### src/rtl/mem_responder_pkg.sv
// Shared state type and default widths for the mem_responder slice.
package mem_responder_pkg;

    localparam int          AWIDTH_DEF   = 5;
    localparam int          DWIDTH_DEF   = 8;
    localparam int          CNT_W_DEF    = 16;
    localparam int unsigned WP_LIMIT_DEF = 8;

    typedef enum logic [1:0] {
        M_IDLE  = 2'd0,
        M_READ  = 2'd1,
        M_WRITE = 2'd2,
        M_ERR   = 2'd3
    } mem_state_t;

endpackage

### src/rtl/mem_array.sv
// DEPTH x DWIDTH word store: one write port where the test-load port beats the bus,
// and one registered read port whose output holds while rd_en_i is low.
module mem_array
    import mem_responder_pkg::*;
#(
    parameter int AWIDTH = AWIDTH_DEF,
    parameter int DWIDTH = DWIDTH_DEF
) (
    input  logic              clk,
    input  logic              rst_,
    input  logic              we_i,
    input  logic [AWIDTH-1:0] addr_i,
    input  logic [DWIDTH-1:0] wdata_i,
    input  logic              tl_en_i,
    input  logic [AWIDTH-1:0] tl_addr_i,
    input  logic [DWIDTH-1:0] tl_data_i,
    input  logic              rd_en_i,
    input  logic [AWIDTH-1:0] raddr_i,
    output logic [DWIDTH-1:0] rd_data_o
);

    localparam int DEPTH = 2 ** AWIDTH;

    logic [DWIDTH-1:0] mem_q [DEPTH];
    logic [DWIDTH-1:0] rd_data_q;
    logic              wr_en;
    logic [AWIDTH-1:0] wr_addr;
    logic [DWIDTH-1:0] wr_data;

    always_comb begin
        wr_en   = tl_en_i | we_i;
        wr_addr = tl_en_i ? tl_addr_i : addr_i;
        wr_data = tl_en_i ? tl_data_i : wdata_i;
    end

    // Storage is intentionally not reset; contents survive rst_.
    always_ff @(posedge clk) begin
        if (wr_en) begin
            mem_q[wr_addr] <= wr_data;
        end
    end

    always_ff @(posedge clk or negedge rst_) begin
        if (!rst_) begin
            rd_data_q <= '0;
        end else if (rd_en_i) begin
            rd_data_q <= mem_q[raddr_i];
        end
    end

    assign rd_data_o = rd_data_q;

endmodule

### src/rtl/mem_responder.sv
// Memory responder for the CPU controller strobes: registered reads, one commit per write strobe,
// sticky bus-error capture, saturating counters. Define MEM_WRPROT_EN to block bus writes below WP_LIMIT.
//
// state   | meaning
// M_IDLE  | no strobe active, waiting for mem_rd or mem_wr
// M_READ  | read strobe active, data_out refreshed from latched address
// M_WRITE | write already committed, waiting for mem_wr to drop
// M_ERR   | illegal strobe combination seen, absorbing until rst_
module mem_responder
    import mem_responder_pkg::*;
#(
    parameter int          AWIDTH   = AWIDTH_DEF,
    parameter int          DWIDTH   = DWIDTH_DEF,
    parameter int          CNT_W    = CNT_W_DEF,
    parameter int unsigned WP_LIMIT = WP_LIMIT_DEF
) (
    input  logic              clk,
    input  logic              rst_,
    input  logic [AWIDTH-1:0] addr,
    input  logic              mem_rd,
    input  logic              mem_wr,
    input  logic [DWIDTH-1:0] data_in,
    output logic [DWIDTH-1:0] data_out,
    output logic              data_valid,
    output logic              bus_err,
    output logic              wp_viol,
    output logic [CNT_W-1:0]  rd_count,
    output logic [CNT_W-1:0]  wr_count,
    input  logic              tl_en,
    input  logic [AWIDTH-1:0] tl_addr,
    input  logic [DWIDTH-1:0] tl_data
);

    localparam logic [CNT_W-1:0] CNT_MAX = '1;

`ifdef MEM_WRPROT_EN
    localparam logic WP_ON = 1'b1;
`else
    localparam logic WP_ON = 1'b0;
`endif

    mem_state_t        state_q, state_d;
    logic [AWIDTH-1:0] addr_q, addr_d;
    logic              valid_q, valid_d;
    logic              bus_err_q, bus_err_d;
    logic              wp_viol_q, wp_viol_d;
    logic [CNT_W-1:0]  rd_count_q, rd_count_d;
    logic [CNT_W-1:0]  wr_count_q, wr_count_d;
    logic              rd_inc, wr_inc;
    logic              bus_we, rd_en;
    logic              wp_hit;

    assign wp_hit = WP_ON && (32'(addr) < WP_LIMIT);

    always_comb begin
        state_d   = state_q;
        addr_d    = addr_q;
        valid_d   = 1'b0;
        bus_err_d = bus_err_q;
        wp_viol_d = 1'b0;
        rd_inc    = 1'b0;
        wr_inc    = 1'b0;
        bus_we    = 1'b0;
        rd_en     = 1'b0;
        case (state_q)
            M_IDLE: begin
                if (mem_rd && mem_wr) begin
                    state_d   = M_ERR;
                    bus_err_d = 1'b1;
                end else if (mem_rd) begin
                    state_d = M_READ;
                    addr_d  = addr;
                    rd_en   = 1'b1;
                    valid_d = 1'b1;
                    rd_inc  = 1'b1;
                end else if (mem_wr) begin
                    state_d = M_WRITE;
                    if (wp_hit) begin
                        wp_viol_d = 1'b1;
                    end else begin
                        bus_we = 1'b1;
                        wr_inc = 1'b1;
                    end
                end
            end
            M_READ: begin
                if (mem_wr) begin
                    state_d   = M_ERR;
                    bus_err_d = 1'b1;
                end else if (!mem_rd) begin
                    state_d = M_IDLE;
                end else if (addr != addr_q) begin
                    // Address moved under a held strobe: drop valid for a cycle, re-fetch next.
                    addr_d = addr;
                end else begin
                    rd_en   = 1'b1;
                    valid_d = 1'b1;
                end
            end
            M_WRITE: begin
                if (mem_rd) begin
                    state_d   = M_ERR;
                    bus_err_d = 1'b1;
                end else if (!mem_wr) begin
                    state_d = M_IDLE;
                end
            end
            M_ERR: begin
                bus_err_d = 1'b1;
            end
            default: begin
                state_d   = M_ERR;
                bus_err_d = 1'b1;
            end
        endcase
    end

    always_comb begin
        rd_count_d = rd_count_q;
        wr_count_d = wr_count_q;
        if (rd_inc && (rd_count_q != CNT_MAX)) begin
            rd_count_d = rd_count_q + CNT_W'(1);
        end
        if (wr_inc && (wr_count_q != CNT_MAX)) begin
            wr_count_d = wr_count_q + CNT_W'(1);
        end
    end

    always_ff @(posedge clk or negedge rst_) begin
        if (!rst_) begin
            state_q    <= M_IDLE;
            addr_q     <= '0;
            valid_q    <= 1'b0;
            bus_err_q  <= 1'b0;
            wp_viol_q  <= 1'b0;
            rd_count_q <= '0;
            wr_count_q <= '0;
        end else begin
            state_q    <= state_d;
            addr_q     <= addr_d;
            valid_q    <= valid_d;
            bus_err_q  <= bus_err_d;
            wp_viol_q  <= wp_viol_d;
            rd_count_q <= rd_count_d;
            wr_count_q <= wr_count_d;
        end
    end

    mem_array #(
        .AWIDTH (AWIDTH),
        .DWIDTH (DWIDTH)
    ) u_mem_array (
        .clk       (clk),
        .rst_      (rst_),
        .we_i      (bus_we),
        .addr_i    (addr),
        .wdata_i   (data_in),
        .tl_en_i   (tl_en),
        .tl_addr_i (tl_addr),
        .tl_data_i (tl_data),
        .rd_en_i   (rd_en),
        .raddr_i   (addr),
        .rd_data_o (data_out)
    );

    assign data_valid = valid_q;
    assign bus_err    = bus_err_q;
    assign wp_viol    = wp_viol_q;
    assign rd_count   = rd_count_q;
    assign wr_count   = wr_count_q;

endmodule

### config.mk
export PLATFORM = asap7
export DESIGN_NAME = mem_responder
export DESIGN_NICKNAME = d
export VERILOG_FILES = /design/src/rtl/mem_responder_pkg.sv /design/src/rtl/mem_array.sv /design/src/rtl/mem_responder.sv
export SDC_FILE = /design/constraint.sdc
export NUM_CORES = 1
export LEC_CHECK = 0
export BUFFER_PORTS_ARGS = -buffer_cell BUFx2_ASAP7_75t_R
export CAP_MARGIN = 15
export CORE_MARGIN = 1
export CORE_UTILIZATION = 35
export CORNER = BC
export CTS_BUF_LIST = BUFx4_ASAP7_75t_R BUFx8_ASAP7_75t_R
export CTS_CLUSTER_DIAMETER = 8
export DETAILED_ROUTE_END_ITERATION = 10
export PLACE_DENSITY = 0.59
export SLEW_MARGIN = 20
export SYNTH_ARGS = -nofsm -noshare
export SYNTH_HDL_FRONTEND = slang
export SYNTH_SLANG_ARGS = --single-unit
export TNS_END_PERCENT = 30
### constraint.sdc
# times in ps, capacitances in fF
create_clock -name clk -period 450 [get_ports clk]
set_input_delay 67.5 -clock clk [delete_from_list [all_inputs] [get_ports clk]]
set_output_delay 67.5 -clock clk [all_outputs]
set_load 3 [all_outputs]
==> metrics.txt, run 1 <==
# TYPE chip_impl_metric gauge
chip_impl_metric{name="tightestPinTransition",unit="ps"} 183
chip_impl_info{name="run_status",value="completed"} 1
chip_impl_metric{name="cap_viol_max_count",unit=""} 0
chip_impl_metric{name="die_area",unit="um^2"} 733
chip_impl_metric{name="numClockSinks",unit=""} 305
chip_impl_metric{name="grt_first_pass_wirelength",unit="um"} 7190
chip_impl_metric{name="setup_total_negative_slack",unit="ps"} 0
chip_impl_metric{name="synthesized_instance_count",unit=""} 1638
chip_impl_info{name="ys.flop_type",value="DFFHQNx1_ASAP7_75t_R"} 1
chip_impl_metric{name="pre_cts_ws",unit="ps"} 120
chip_impl_metric{name="layout.nets",unit=""} 1710
chip_impl_info{name="highest-signal-layer",value="M5"} 1
chip_impl_metric{name="grt_pass1_vias",unit=""} 12500
chip_impl_metric{name="synth_seq_cells",unit=""} 305
chip_impl_metric{name="max_incr_delay_on_cp",unit="ps"} 62
chip_impl_metric{name="wl_m3",unit="um"} 2180
chip_impl_metric{name="final_hold_viols",unit=""} 0
chip_impl_metric{name="gpl.final_weighted_congestion",unit=""} 0.585
chip_impl_info{name="setup.worst_path.end_class",value="flip-flop"} 1
chip_impl_metric{name="drt_wl_total",unit="um"} 4820
chip_impl_metric{name="clock_pin_slew_reported_for_the_worst_setup_and_hold_paths_after_clock_tree_synthesis",unit="ps"} 12
chip_impl_metric{name="cts_htree_levels",unit=""} 2
chip_impl_metric{name="pin_count",unit=""} 74
chip_impl_metric{name="finalSetupViolCount",unit=""} 0
chip_impl_metric{name="io_buffers",unit=""} 72
chip_impl_metric{name="wl_per_cell",unit="um"} 2.55
chip_impl_metric{name="final_min_period_over_clock_period",unit=""} 0.606
chip_impl_info{name="worst_path_max_delay_cell",value="DFFASRHQNx1_ASAP7_75t_R"} 1
chip_impl_metric{name="postRouteAntennaNets",unit=""} 0
chip_impl_metric{name="leakage",unit="uW"} 0.142
chip_impl_metric{name="total_power",unit="uW"} 3240
chip_impl_metric{name="initialDrtViolationCount",unit=""} 292
chip_impl_info{name="worst_hold_path_type",value="in2reg"} 1
chip_impl_metric{name="synthArstFlopShare",unit=""} 0.161
chip_impl_metric{name="route.m4.wl",unit="um"} 484
chip_impl_metric{name="critPathRequiredTime",unit="ps"} 505
chip_impl_metric{name="worst_skew",unit="ps"} 4.02
chip_impl_metric{name="ys_seq_area_frac",unit=""} 0.424
chip_impl_metric{name="pin_count_of_the_biggest_net_entering_global_routing",unit=""} 70
chip_impl_metric{name="post-cts-setup-buffer-count",unit=""} 0
chip_impl_metric{name="cts_hold_buf",unit=""} 0
chip_impl_metric{name="drive_gt1_frac",unit=""} 0.371
chip_impl_metric{name="detailed_place_hpwl",unit="um"} 3170
chip_impl_metric{name="synth_cell_type_count",unit=""} 40
chip_impl_metric{name="final_max_slew_viol_count",unit=""} 0
chip_impl_metric{name="yosys_warnings",unit=""} 1
chip_impl_metric{name="total_drc_errors_in_the_routed_layout",unit=""} 0
chip_impl_metric{name="core_region_area",unit="um^2"} 621
chip_impl_metric{name="chipWidth",unit="um"} 27.1
chip_impl_metric{name="die_height",unit="um"} 27.1
chip_impl_info{name="yosysTopAreaCell",value="DFFHQNx1_ASAP7_75t_R"} 1
chip_impl_metric{name="synth_area",unit="um^2"} 220
chip_impl_metric{name="rows",unit=""} 92
chip_impl_metric{name="antenna_cells_inserted",unit=""} 0
chip_impl_metric{name="globalRouteOverflowTotal",unit=""} 0
chip_impl_metric{name="slew_headroom",unit=""} 0.429
chip_impl_metric{name="floorplan.initialDensity",unit=""} 0.354
chip_impl_info{name="cts_root_buffer",value="BUFx8_ASAP7_75t_R"} 1
chip_impl_info{name="rr_startpoint",value="state_q[0]"} 1
chip_impl_metric{name="critical_path_peak_fanout",unit=""} 16
chip_impl_metric{name="post_cts_repair_resize_count",unit=""} 0
chip_impl_metric{name="max-vdd-ir-drop",unit="mV"} 3.36
chip_impl_metric{name="drt_pass_1_iters",unit=""} 6
chip_impl_info{name="source_of_the_critical_timing_path",value="state_q[0]"} 1
chip_impl_info{name="critical_path.startpoint_type",value="flip-flop"} 1
chip_impl_metric{name="wl_m2",unit="um"} 2040
chip_impl_metric{name="powerDensity",unit="nW/um^2"} 14100
chip_impl_metric{name="clkLatencyLatePin",unit="ps"} 64
chip_impl_info{name="cp_cell_sequence",value="NAND2x2 -> OR3x1 -> OA33x2 -> OR3x1 -> NAND2x1 -> OA21x2"} 1
chip_impl_info{name="rsz0062_at_grt",value="no"} 1
chip_impl_info{name="crit_path_frequent_cell",value="OR3x1_ASAP7_75t_R"} 1
chip_impl_metric{name="vias_per_cell",unit=""} 7.64
chip_impl_info{name="yosys-top-cells-area",value="DFFHQNx1_ASAP7_75t_R 34%, NAND2x1_ASAP7_75t_R 13%, OA21x2_ASAP7_75t_R 12%, DFFASRHQNx1_ASAP7_75t_R 8.4%, OA211x2_ASAP7_75t_R 3.9%"} 1
chip_impl_metric{name="worst-endpoint-arrival",unit="ps"} 328
chip_impl_metric{name="post-route-worst-setup-slack",unit="ps"} 178
chip_impl_metric{name="clock.fmax",unit="MHz"} 3670
chip_impl_metric{name="groute.usage.overall",unit=""} 0.0781
chip_impl_metric{name="area_growth_syn_to_layout",unit="%"} 4.19
chip_impl_info{name="min-delay-start",value="mem_wr"} 1
chip_impl_metric{name="finalCriticalPeriod",unit="ps"} 273
chip_impl_metric{name="synthesis.area_per_instance",unit="um^2"} 0.134
chip_impl_info{name="worst-setup-path-type",value="reg2reg"} 1
chip_impl_info{name="tritoncts",value="done"} 1
chip_impl_metric{name="cts_max_path_buffers",unit=""} 3
chip_impl_metric{name="synthDominantCellAreaShare",unit=""} 0.339
chip_impl_metric{name="vias",unit=""} 14400
chip_impl_metric{name="tritoncts.num_buffers",unit=""} 38
## cell usage after synthesis (5+ instances only)
cell / number
DFFHQNx1_ASAP7_75t_R: 256
NOR2x1_ASAP7_75t_R: 11
AOI21x1_ASAP7_75t_R: 5
NAND3x1_ASAP7_75t_R: 8
BUFx6f_ASAP7_75t_R: 40
AO21x1_ASAP7_75t_R: 93
DFFASRHQNx1_ASAP7_75t_R: 49
OR4x1_ASAP7_75t_R: 24
XNOR2x2_ASAP7_75t_R: 20
BUFx3_ASAP7_75t_R: 31
AND2x2_ASAP7_75t_R: 96
OA211x2_ASAP7_75t_R: 73
OR2x2_ASAP7_75t_R: 14
INVx1_ASAP7_75t_R: 112
AOI22x1_ASAP7_75t_R: 31
OR3x1_ASAP7_75t_R: 60
OA21x2_ASAP7_75t_R: 259
NAND2x1_ASAP7_75t_R: 322
OAI21x1_ASAP7_75t_R: 15
AND3x1_ASAP7_75t_R: 27
BUFx2_ASAP7_75t_R: 54
BUFx12f_ASAP7_75t_R: 8
## flip-flops by register name, summed over array words and instances, names as in the netlist
signal / flops
bus_err: 1
data_valid: 1
rd_count: 16
state_q: 2
addr_q: 5
wr_count: 16
u_mem_array.rd_data_o: 8
u_mem_array.mem_q: 256
## path summary, 6_finish.rpt
kind | endpoint | slack (ps) | cells past startpoint
worst min register to register | rd_count[15] | 40 | 1
max in group asynchronous | wr_count[10] | 378 | 1
worst max-delay path | u_mem_array.mem_q[27][2] | 178 | 6
worst min-delay path | state_q[1] | 23 | 2
worst max register to register | u_mem_array.mem_q[27][2] | 178 | 6
min in group asynchronous | rd_count[7] | 35 | 1
## cell families (layout without fill, tap and decap cells)
group                     after synthesis  in the layout  share of synthesized area
buffers and inverters                 253            273                     0.0924
xor gates and xnor gates               25             25                     0.0183
and+or+nand+nor                       572            572                      0.234
other                                   2             50                   0.000398
DFF                                   305            305                      0.424
AOI/OAI and AO/OA                     481            481                      0.231
## where the power goes
group	switching (uW)	leakage (uW)	internal (uW)
registers	168	0.0412	1370
clock network	376	0.00820	533
logic	315	0.0923	475
## cells in the final DEF, fill, tap and decap left out, drive strengths merged, types with 20 or more instances in the layout
cell       netlist  layout
NAND2          323     323
OA21           259     259
DFFHQN         256     256
BUF            138     153
INV            115     120
AND2            96      96
AO21            93      93
OA211           73      73
OR3             60      60
DFFASRHQN       49      49
TIEHI            1      49
AOI22           31      31
AND3            27      27
OR4             26      26
XNOR2           20      20
## layout make-up
cell class,count,area (um^2)
fillers,2872,392
multi-input cells,1078,106
flip-flops and latches,305,93.2
clock buffers,62,9.46
repair buffers,91,7.10
well taps,184,5.37
inverters,115,5.16
tie cells,50,2.19
clock inverters,5,0.335
## stage by stage
| step | hold slack, ps | std cells | cell area (um^2) | util |
|---|---|---|---|---|
| after floorplan | 37.8 | 1686 | 222 | - |
| after global placement | 40.0 | 1823 | 219 | 0.353 |
| after detailed placement | 40.4 | 1823 | 219 | 0.353 |
| after CTS | 18.6 | 1890 | 229 | 0.369 |
| after global routing | 18.5 | 1890 | 229 | 0.369 |
| final | 23.4 | 1890 | 229 | 0.369 |
## worst max-delay path: cells and delay by family (launching register included)
family	cells	cell delay (ps)
AOI/OAI and AO/OA	2	58
DFF	1	62
and+or+nand+nor	4	133
## routing by layer
| metal | vias to the layer above | GRT usage |
|---|---|---|
| M7 | - | 0 |
| M2 | 8050 | 0.197 |
| M5 | 0 | 0.0174 |
| M1 | 5474 | - |
| M6 | 0 | 0 |
| M3 | 818 | 0.146 |
| M4 | 104 | 0.0221 |
Note: power is estimated with default switching activity, not from simulation.
==> run 2, diff against run 1 <==
--- a/config.mk
+++ b/config.mk
@@ -13,7 +13,7 @@
 export CTS_BUF_LIST = BUFx4_ASAP7_75t_R BUFx8_ASAP7_75t_R
 export CTS_CLUSTER_DIAMETER = 8
 export DETAILED_ROUTE_END_ITERATION = 10
-export PLACE_DENSITY = 0.59
+export PLACE_DENSITY = 0.6
 export SLEW_MARGIN = 20
 export SYNTH_ARGS = -nofsm -noshare
 export SYNTH_HDL_FRONTEND = slang
==> constraint.sdc (replaced) <==
# times in ps, capacitances in fF
create_clock -name clk -period 240 [get_ports clk]
set_input_delay 36 -clock clk [delete_from_list [all_inputs] [get_ports clk]]
set_output_delay 36 -clock clk [all_outputs]
set_load 3 [all_outputs]
==> run 2 against run 1 <==
- total power is 87% higher
- global-route usage rose by 0.076 points
- clock skew shrank 0.36 ps
- combinational power up 91%
- non-clock buffer count increased by 68
==> metrics.txt, run 2 (same netlist as run 1, synthesis figures left out) <==
# TYPE chip_impl_metric gauge
chip_impl_metric{name="post_cts_repair_resize_count",unit=""} 0
chip_impl_info{name="r2r_end",value="u_mem_array.mem_q[24][5]"} 1
chip_impl_metric{name="critical_path_peak_fanout",unit=""} 16
chip_impl_metric{name="critPathRequiredTime",unit="ps"} 295
chip_impl_metric{name="cts_max_path_buffers",unit=""} 3
chip_impl_info{name="worst-setup-path-type",value="reg2reg"} 1
chip_impl_info{name="rr_startpoint",value="state_q[1]"} 1
chip_impl_metric{name="worst_skew",unit="ps"} 3.66
chip_impl_metric{name="initialDrtViolationCount",unit=""} 238
chip_impl_metric{name="antenna_cells_inserted",unit=""} 0
chip_impl_metric{name="finalCriticalPeriod",unit="ps"} 233
chip_impl_metric{name="die_area",unit="um^2"} 733
chip_impl_metric{name="layout.nets",unit=""} 1777
chip_impl_info{name="min-delay-start",value="mem_rd"} 1
chip_impl_metric{name="tritoncts.num_buffers",unit=""} 37
chip_impl_metric{name="layout.core_utilization",unit=""} 0.383
chip_impl_info{name="crit_path_frequent_cell",value="OR3x1_ASAP7_75t_R"} 1
chip_impl_metric{name="floorplan.initialDensity",unit=""} 0.354
chip_impl_metric{name="timing.hold.worst_path_depth",unit=""} 3
chip_impl_info{name="worst_path_max_delay_cell",value="DFFASRHQNx1_ASAP7_75t_R"} 1
chip_impl_metric{name="die_height",unit="um"} 27.1
chip_impl_metric{name="wl_m3",unit="um"} 2240
chip_impl_metric{name="total_drc_errors_in_the_routed_layout",unit=""} 0
chip_impl_info{name="critical_path.startpoint_type",value="flip-flop"} 1
chip_impl_metric{name="slew_headroom",unit=""} 0.463
chip_impl_metric{name="hold-worst-slack",unit="ps"} 4.34
chip_impl_metric{name="vias_per_cell",unit=""} 7.47
chip_impl_info{name="rsz0062_at_grt",value="no"} 1
chip_impl_metric{name="cts_htree_levels",unit=""} 2
chip_impl_metric{name="largest_register_ff_count",unit=""} 256
chip_impl_metric{name="rows",unit=""} 92
chip_impl_metric{name="tightestPinTransition",unit="ps"} 172
chip_impl_metric{name="pin_count_of_the_biggest_net_entering_global_routing",unit=""} 52
chip_impl_metric{name="postRouteAntennaNets",unit=""} 0
chip_impl_metric{name="max-vdd-ir-drop",unit="mV"} 6.50
chip_impl_metric{name="clkLatencyLatePin",unit="ps"} 65
chip_impl_metric{name="worst-endpoint-arrival",unit="ps"} 287
chip_impl_info{name="setup.worst_path.end_class",value="flip-flop"} 1
chip_impl_metric{name="io_buffers",unit=""} 72
chip_impl_metric{name="wl_m2",unit="um"} 2040
chip_impl_info{name="final_common_cell",value="NAND2x1_ASAP7_75t_R"} 1
chip_impl_info{name="max_flop_register",value="u_mem_array.mem_q"} 1
chip_impl_metric{name="pin_count",unit=""} 74
chip_impl_metric{name="core_region_area",unit="um^2"} 621
chip_impl_metric{name="groute.usage.overall",unit=""} 0.0788
chip_impl_info{name="cts_root_buffer",value="BUFx8_ASAP7_75t_R"} 1
chip_impl_metric{name="clock.fmax",unit="MHz"} 4300
chip_impl_info{name="run_status",value="completed"} 1
chip_impl_metric{name="worst-r2r-cell-count",unit=""} 7
chip_impl_metric{name="grt_pass1_vias",unit=""} 13200
chip_impl_metric{name="regToRegSetupSlack",unit="ps"} 7
chip_impl_metric{name="max_incr_delay_on_cp",unit="ps"} 56
chip_impl_metric{name="drive_gt1_frac",unit=""} 0.393
chip_impl_info{name="most-common-layout-cells",value="322 x NAND2x1_ASAP7_75t_R, 259 x OA21x2_ASAP7_75t_R, 256 x DFFHQNx1_ASAP7_75t_R"} 1
chip_impl_metric{name="globalRouteOverflowTotal",unit=""} 0
chip_impl_info{name="holdPathEnd",value="state_q[0]"} 1
chip_impl_metric{name="area_growth_syn_to_layout",unit="%"} 8.29
chip_impl_metric{name="clock_pin_slew_reported_for_the_worst_setup_and_hold_paths_after_clock_tree_synthesis",unit="ps"} 12
chip_impl_metric{name="leakage",unit="uW"} 0.154
chip_impl_metric{name="final_hold_viols",unit=""} 0
chip_impl_metric{name="wl_per_cell",unit="um"} 2.46
chip_impl_metric{name="drt_pass_1_iters",unit=""} 3
chip_impl_metric{name="powerDensity",unit="nW/um^2"} 25500
chip_impl_metric{name="final_max_slew_viol_count",unit=""} 0
chip_impl_info{name="worst_hold_path_type",value="in2reg"} 1
chip_impl_metric{name="vias",unit=""} 14600
chip_impl_metric{name="final_min_period_over_clock_period",unit=""} 0.969
chip_impl_metric{name="grt_first_pass_wirelength",unit="um"} 7340
chip_impl_metric{name="route.m4.wl",unit="um"} 430
chip_impl_metric{name="detailed_place_hpwl",unit="um"} 3260
chip_impl_metric{name="gpl.final_weighted_congestion",unit=""} 0.568
chip_impl_info{name="tritoncts",value="done"} 1
chip_impl_info{name="cp_cell_sequence",value="NAND2x2 -> OR3x1 -> OA33x2 -> OR3x1 -> BUFx6f -> NAND2x1 -> OA21x2"} 1
chip_impl_metric{name="layout.filler_cells",unit=""} 2923
chip_impl_metric{name="drt_wl_total",unit="um"} 4810
chip_impl_metric{name="chipWidth",unit="um"} 27.1
chip_impl_metric{name="numClockSinks",unit=""} 305
chip_impl_metric{name="cap_viol_max_count",unit=""} 0
chip_impl_metric{name="finalSetupViolCount",unit=""} 0
==> run 2: worst max-delay path by stage <==
stage	from	endpoint	slack (ps)	cells past startpoint
2_1_floorplan	state_q[0]	u_mem_array.mem_q[18][5]	19	9
3_3_place_gp	addr[0]	u_mem_array.rd_data_o[7]	-0.4	9
3_5_place_dp	addr[0]	u_mem_array.rd_data_o[7]	2	9
4_1_cts	state_q[1]	u_mem_array.mem_q[26][1]	12	7
5_1_grt	state_q[1]	u_mem_array.mem_q[24][7]	6	7
6_report	state_q[1]	u_mem_array.mem_q[24][5]	7	7
==> run 2: worst max-delay path: cells and delay by family, from the launching register on <==
family          cells  cell delay [ps]
simple gates        4               84
flops               1               56
compound gates      2               56
buf+inv             1               19
==> run 2: power breakdown <==
part	total, uW	switching [uW]	internal (uW)
clock network	1670	694	976
registers	2890	315	2570
logic	1510	585	923
==> run 2: timing repair <==
action | 4_1_cts | 5_1_grt
hold buffers | 4 | 0
setup buffers | 0 | 0
endpoints found under the hold margin | 3 | 0
==> run 2: area by class of cell <==
cell class                 count  area, um^2  area share
multi-input combinational   1078         106       0.446
sequential                   305        93.2       0.391
clock buffer                  58        9.20      0.0386
tie                           50        2.19     0.00918
clock inverter                 5       0.277     0.00116
inverter                     115        5.16      0.0217
tap                          184        5.37      0.0225
timing repair buffer         159        16.4      0.0690
==> run 2: routing by layer <==
layer	up-vias	GRT usage
M7	-	0
M6	0	0
M5	2	0.0145
M4	98	0.0230
M3	631	0.152
M2	8258	0.195
M1	5605	-
==> run 2: through the flow <==
stage / instance area (um^2) / setup WS [ps] / TNS (ps) / total power, uW / std cells
2_1_floorplan: 222 / 19.4 / 0 / 4270 / 1686
3_3_place_gp: 228 / -0.425 / -0.425 / 4430 / 1887
3_5_place_dp: 228 / 1.75 / 0 / 4440 / 1887
4_1_cts: 238 / 12.5 / 0 / 6090 / 1954
5_1_grt: 238 / 5.51 / 0 / 6250 / 1954
6_report: 238 / 7.34 / 0 / 6070 / 1954
==> run 3, diff against run 2 <==
--- a/config.mk
+++ b/config.mk
@@ -10,10 +10,10 @@
 export CORE_MARGIN = 1
 export CORE_UTILIZATION = 35
 export CORNER = BC
-export CTS_BUF_LIST = BUFx4_ASAP7_75t_R BUFx8_ASAP7_75t_R
+export CTS_BUF_LIST = BUFx8_ASAP7_75t_R BUFx16f_ASAP7_75t_R
 export CTS_CLUSTER_DIAMETER = 8
 export DETAILED_ROUTE_END_ITERATION = 10
-export PLACE_DENSITY = 0.6
+export PLACE_DENSITY_LB_ADDON = 0.2
 export SLEW_MARGIN = 20
 export SYNTH_ARGS = -nofsm -noshare
 export SYNTH_HDL_FRONTEND = slang
==> constraint.sdc (replaced) <==
# times in ps, capacitances in fF
create_clock -name clk -period 240 [get_ports clk]
set_input_delay 24 -clock clk [delete_from_list [all_inputs] [get_ports clk]]
set_output_delay 24 -clock clk [all_outputs]
set_load 3 [all_outputs]
==> run 3 against run 2 <==
- sequential power hardly changed
- total power is 9.2% higher
- worst hold slack worse by 1.4 ps
- via count is 0.71% lower
- largest power group unchanged
- clock power is 34% higher
- worst setup slack worse by 2.4 ps
- cell area is 2.5% higher
- critical endpoint is now u_mem_array.rd_data_o[4]
- routed wire length is 1.4% higher
- critical path depth is 2 lower
- clock-buffer cell count is 24 lower
==> metrics.txt, run 3 (same netlist as run 1, synthesis figures left out) <==
# TYPE chip_impl_metric gauge
chip_impl_metric{name="final_hold_viols",unit=""} 0
chip_impl_metric{name="finalCriticalPeriod",unit="ps"} 235
chip_impl_metric{name="groute.usage.overall",unit=""} 0.0788
chip_impl_metric{name="critical_path_peak_fanout",unit=""} 17
chip_impl_metric{name="worst_skew",unit="ps"} 10.9
chip_impl_metric{name="area_growth_syn_to_layout",unit="%"} 11.0
chip_impl_metric{name="tightestPinTransition",unit="ps"} 119
chip_impl_metric{name="die_height",unit="um"} 27.1
chip_impl_metric{name="drt_wl_total",unit="um"} 4880
chip_impl_info{name="setup.worst_path.end_class",value="flip-flop"} 1
chip_impl_metric{name="total_drc_errors_in_the_routed_layout",unit=""} 0
chip_impl_metric{name="hold-worst-slack",unit="ps"} 2.97
chip_impl_metric{name="wl_m3",unit="um"} 2290
chip_impl_metric{name="largest_register_ff_count",unit=""} 256
chip_impl_metric{name="postRouteAntennaNets",unit=""} 0
chip_impl_info{name="rsz0062_at_grt",value="no"} 1
chip_impl_metric{name="wl_m2",unit="um"} 2180
chip_impl_metric{name="slew_headroom",unit=""} 0.628
chip_impl_metric{name="placedCellCount",unit=""} 1888
chip_impl_metric{name="pin_count_of_the_biggest_net_entering_global_routing",unit=""} 44
chip_impl_metric{name="detailed_place_hpwl",unit="um"} 3220
chip_impl_info{name="min-delay-start",value="data_in[5]"} 1
chip_impl_info{name="worst-setup-path-type",value="reg2reg"} 1
chip_impl_metric{name="clkLatencyLatePin",unit="ps"} 78
chip_impl_info{name="cts_root_buffer",value="BUFx8_ASAP7_75t_R"} 1
chip_impl_metric{name="antenna_cells_inserted",unit=""} 0
chip_impl_metric{name="drive_gt1_frac",unit=""} 0.397
chip_impl_metric{name="powerDensity",unit="nW/um^2"} 27200
chip_impl_metric{name="grt_first_pass_wirelength",unit="um"} 7350
chip_impl_metric{name="layout.area.seq",unit="um^2"} 93.2
chip_impl_info{name="most-common-layout-cells",value="322 x NAND2x1_ASAP7_75t_R, 259 x OA21x2_ASAP7_75t_R, 256 x DFFHQNx1_ASAP7_75t_R"} 1
chip_impl_metric{name="globalRouteOverflowTotal",unit=""} 0
chip_impl_metric{name="grt_pass1_vias",unit=""} 12900
chip_impl_metric{name="rows",unit=""} 92
chip_impl_metric{name="vias_per_cell",unit=""} 7.38
chip_impl_metric{name="route.m4.wl",unit="um"} 312
chip_impl_info{name="source_of_the_critical_timing_path",value="addr_q[4]"} 1
chip_impl_metric{name="post_layout_nonfiller_instances",unit=""} 1963
chip_impl_metric{name="layout.filler_cells",unit=""} 2943
chip_impl_metric{name="wl_per_cell",unit="um"} 2.48
chip_impl_info{name="rr_startpoint",value="addr_q[4]"} 1
chip_impl_metric{name="cts_htree_levels",unit=""} 1
chip_impl_metric{name="chipWidth",unit="um"} 27.1
chip_impl_metric{name="critPathRequiredTime",unit="ps"} 306
chip_impl_info{name="tritoncts",value="done"} 1
chip_impl_metric{name="gpl.final_weighted_congestion",unit=""} 0.559
chip_impl_metric{name="final_min_period_over_clock_period",unit=""} 0.979
chip_impl_metric{name="floorplan.initialDensity",unit=""} 0.354
chip_impl_info{name="worst_hold_path_type",value="in2reg"} 1
chip_impl_metric{name="post_cts_repair_resize_count",unit=""} 0
chip_impl_info{name="run_status",value="completed"} 1
chip_impl_metric{name="clock_pin_slew_reported_for_the_worst_setup_and_hold_paths_after_clock_tree_synthesis",unit="ps"} 15
chip_impl_metric{name="leakage",unit="uW"} 0.159
chip_impl_metric{name="clock.fmax",unit="MHz"} 4250
chip_impl_metric{name="max-vdd-ir-drop",unit="mV"} 8.88
chip_impl_metric{name="worst-endpoint-arrival",unit="ps"} 301
chip_impl_metric{name="vias",unit=""} 14500
chip_impl_metric{name="layout.core_utilization",unit=""} 0.393
chip_impl_metric{name="tritoncts.num_buffers",unit=""} 28
chip_impl_info{name="final_common_cell",value="NAND2x1_ASAP7_75t_R"} 1
chip_impl_metric{name="pin_count",unit=""} 74
chip_impl_metric{name="total_power",unit="uW"} 6620
chip_impl_metric{name="numClockSinks",unit=""} 305
chip_impl_metric{name="io_buffers",unit=""} 72
chip_impl_metric{name="cap_viol_max_count",unit=""} 0
chip_impl_metric{name="setup_total_negative_slack",unit="ps"} 0
chip_impl_metric{name="die_area",unit="um^2"} 733
chip_impl_metric{name="core_region_area",unit="um^2"} 621
chip_impl_metric{name="drt_pass_1_iters",unit=""} 4
chip_impl_info{name="max_flop_register",value="u_mem_array.mem_q"} 1
chip_impl_metric{name="finalSetupViolCount",unit=""} 0
chip_impl_info{name="critical_path.startpoint_type",value="flip-flop"} 1
chip_impl_metric{name="multiInputGateArea",unit="um^2"} 106
chip_impl_metric{name="layout.nets",unit=""} 1788
chip_impl_metric{name="initialDrtViolationCount",unit=""} 262
chip_impl_metric{name="cts_max_path_buffers",unit=""} 3
chip_impl_metric{name="final_max_slew_viol_count",unit=""} 0
[run 3: worst max-delay path, cell delays in order (launching register included)]
cell and delay (ps):
DFFASRHQNx1_ASAP7_75t_R 47, XOR2x2_ASAP7_75t_R 28, AND5x2_ASAP7_75t_R 30, OAI21x1_ASAP7_75t_R 37
OR4x1_ASAP7_75t_R 45, OA211x2_ASAP7_75t_R 29
[run 3: worst paths after layout]
| path | to | slack, ps | cells past startpoint |
|---|---|---|---|
| setup / recovery | u_mem_array.rd_data_o[4] | 5 | 5 |
| hold / removal | u_mem_array.mem_q[23][5] | 3 | 4 |
| setup reg to reg | u_mem_array.rd_data_o[4] | 5 | 5 |
| hold reg to reg | rd_count[15] | 41 | 1 |
| max in group asynchronous | u_mem_array.rd_data_o[4] | 164 | 5 |
| min in group asynchronous | rd_count[2] | 4 | 4 |
[run 3: timing repair]
item                      in CTS  in global routing
hold buffers                  19                  4
setup buffers                  0                  0
hold endpoints to repair      72                 11
[run 3: layout make-up]
type                    instances  area share
flip-flops and latches        305       0.382
inverters                     115      0.0212
multi-input cells            1078       0.436
clock inverters                18      0.0173
clock buffers                  34      0.0417
well taps                     184      0.0220
repair buffers                179      0.0713
tie cells                      50     0.00896
[run 3: metrics by stage]
step,area [um^2],setup slack [ps]
2_1_floorplan,222,19.4
3_3_place_gp,228,8.48
3_5_place_dp,228,8.06
4_1_cts,244,11.7
5_1_grt,244,4.88
6_report,244,4.96
[run 3: metal layers]
metal  global-route usage  share of wire  vias up
M1                      -              -     5625
M2                  0.200           0.45     8251
M3                  0.155           0.47      538
M4                 0.0154          0.064       76
M5                 0.0124          0.020        0
M6                      0              0        0
M7                      0              0        -
[run 3: power breakdown]
| group | total (uW) | leakage (uW) | internal, uW | switching, uW |
|---|---|---|---|---|
| registers | 2880 | 0.0412 | 2570 | 313 |
| clock network | 2230 | 0.0122 | 1280 | 952 |
| logic | 1510 | 0.106 | 924 | 585 |
| total | 6620 | 0.159 | 4780 | 1850 |
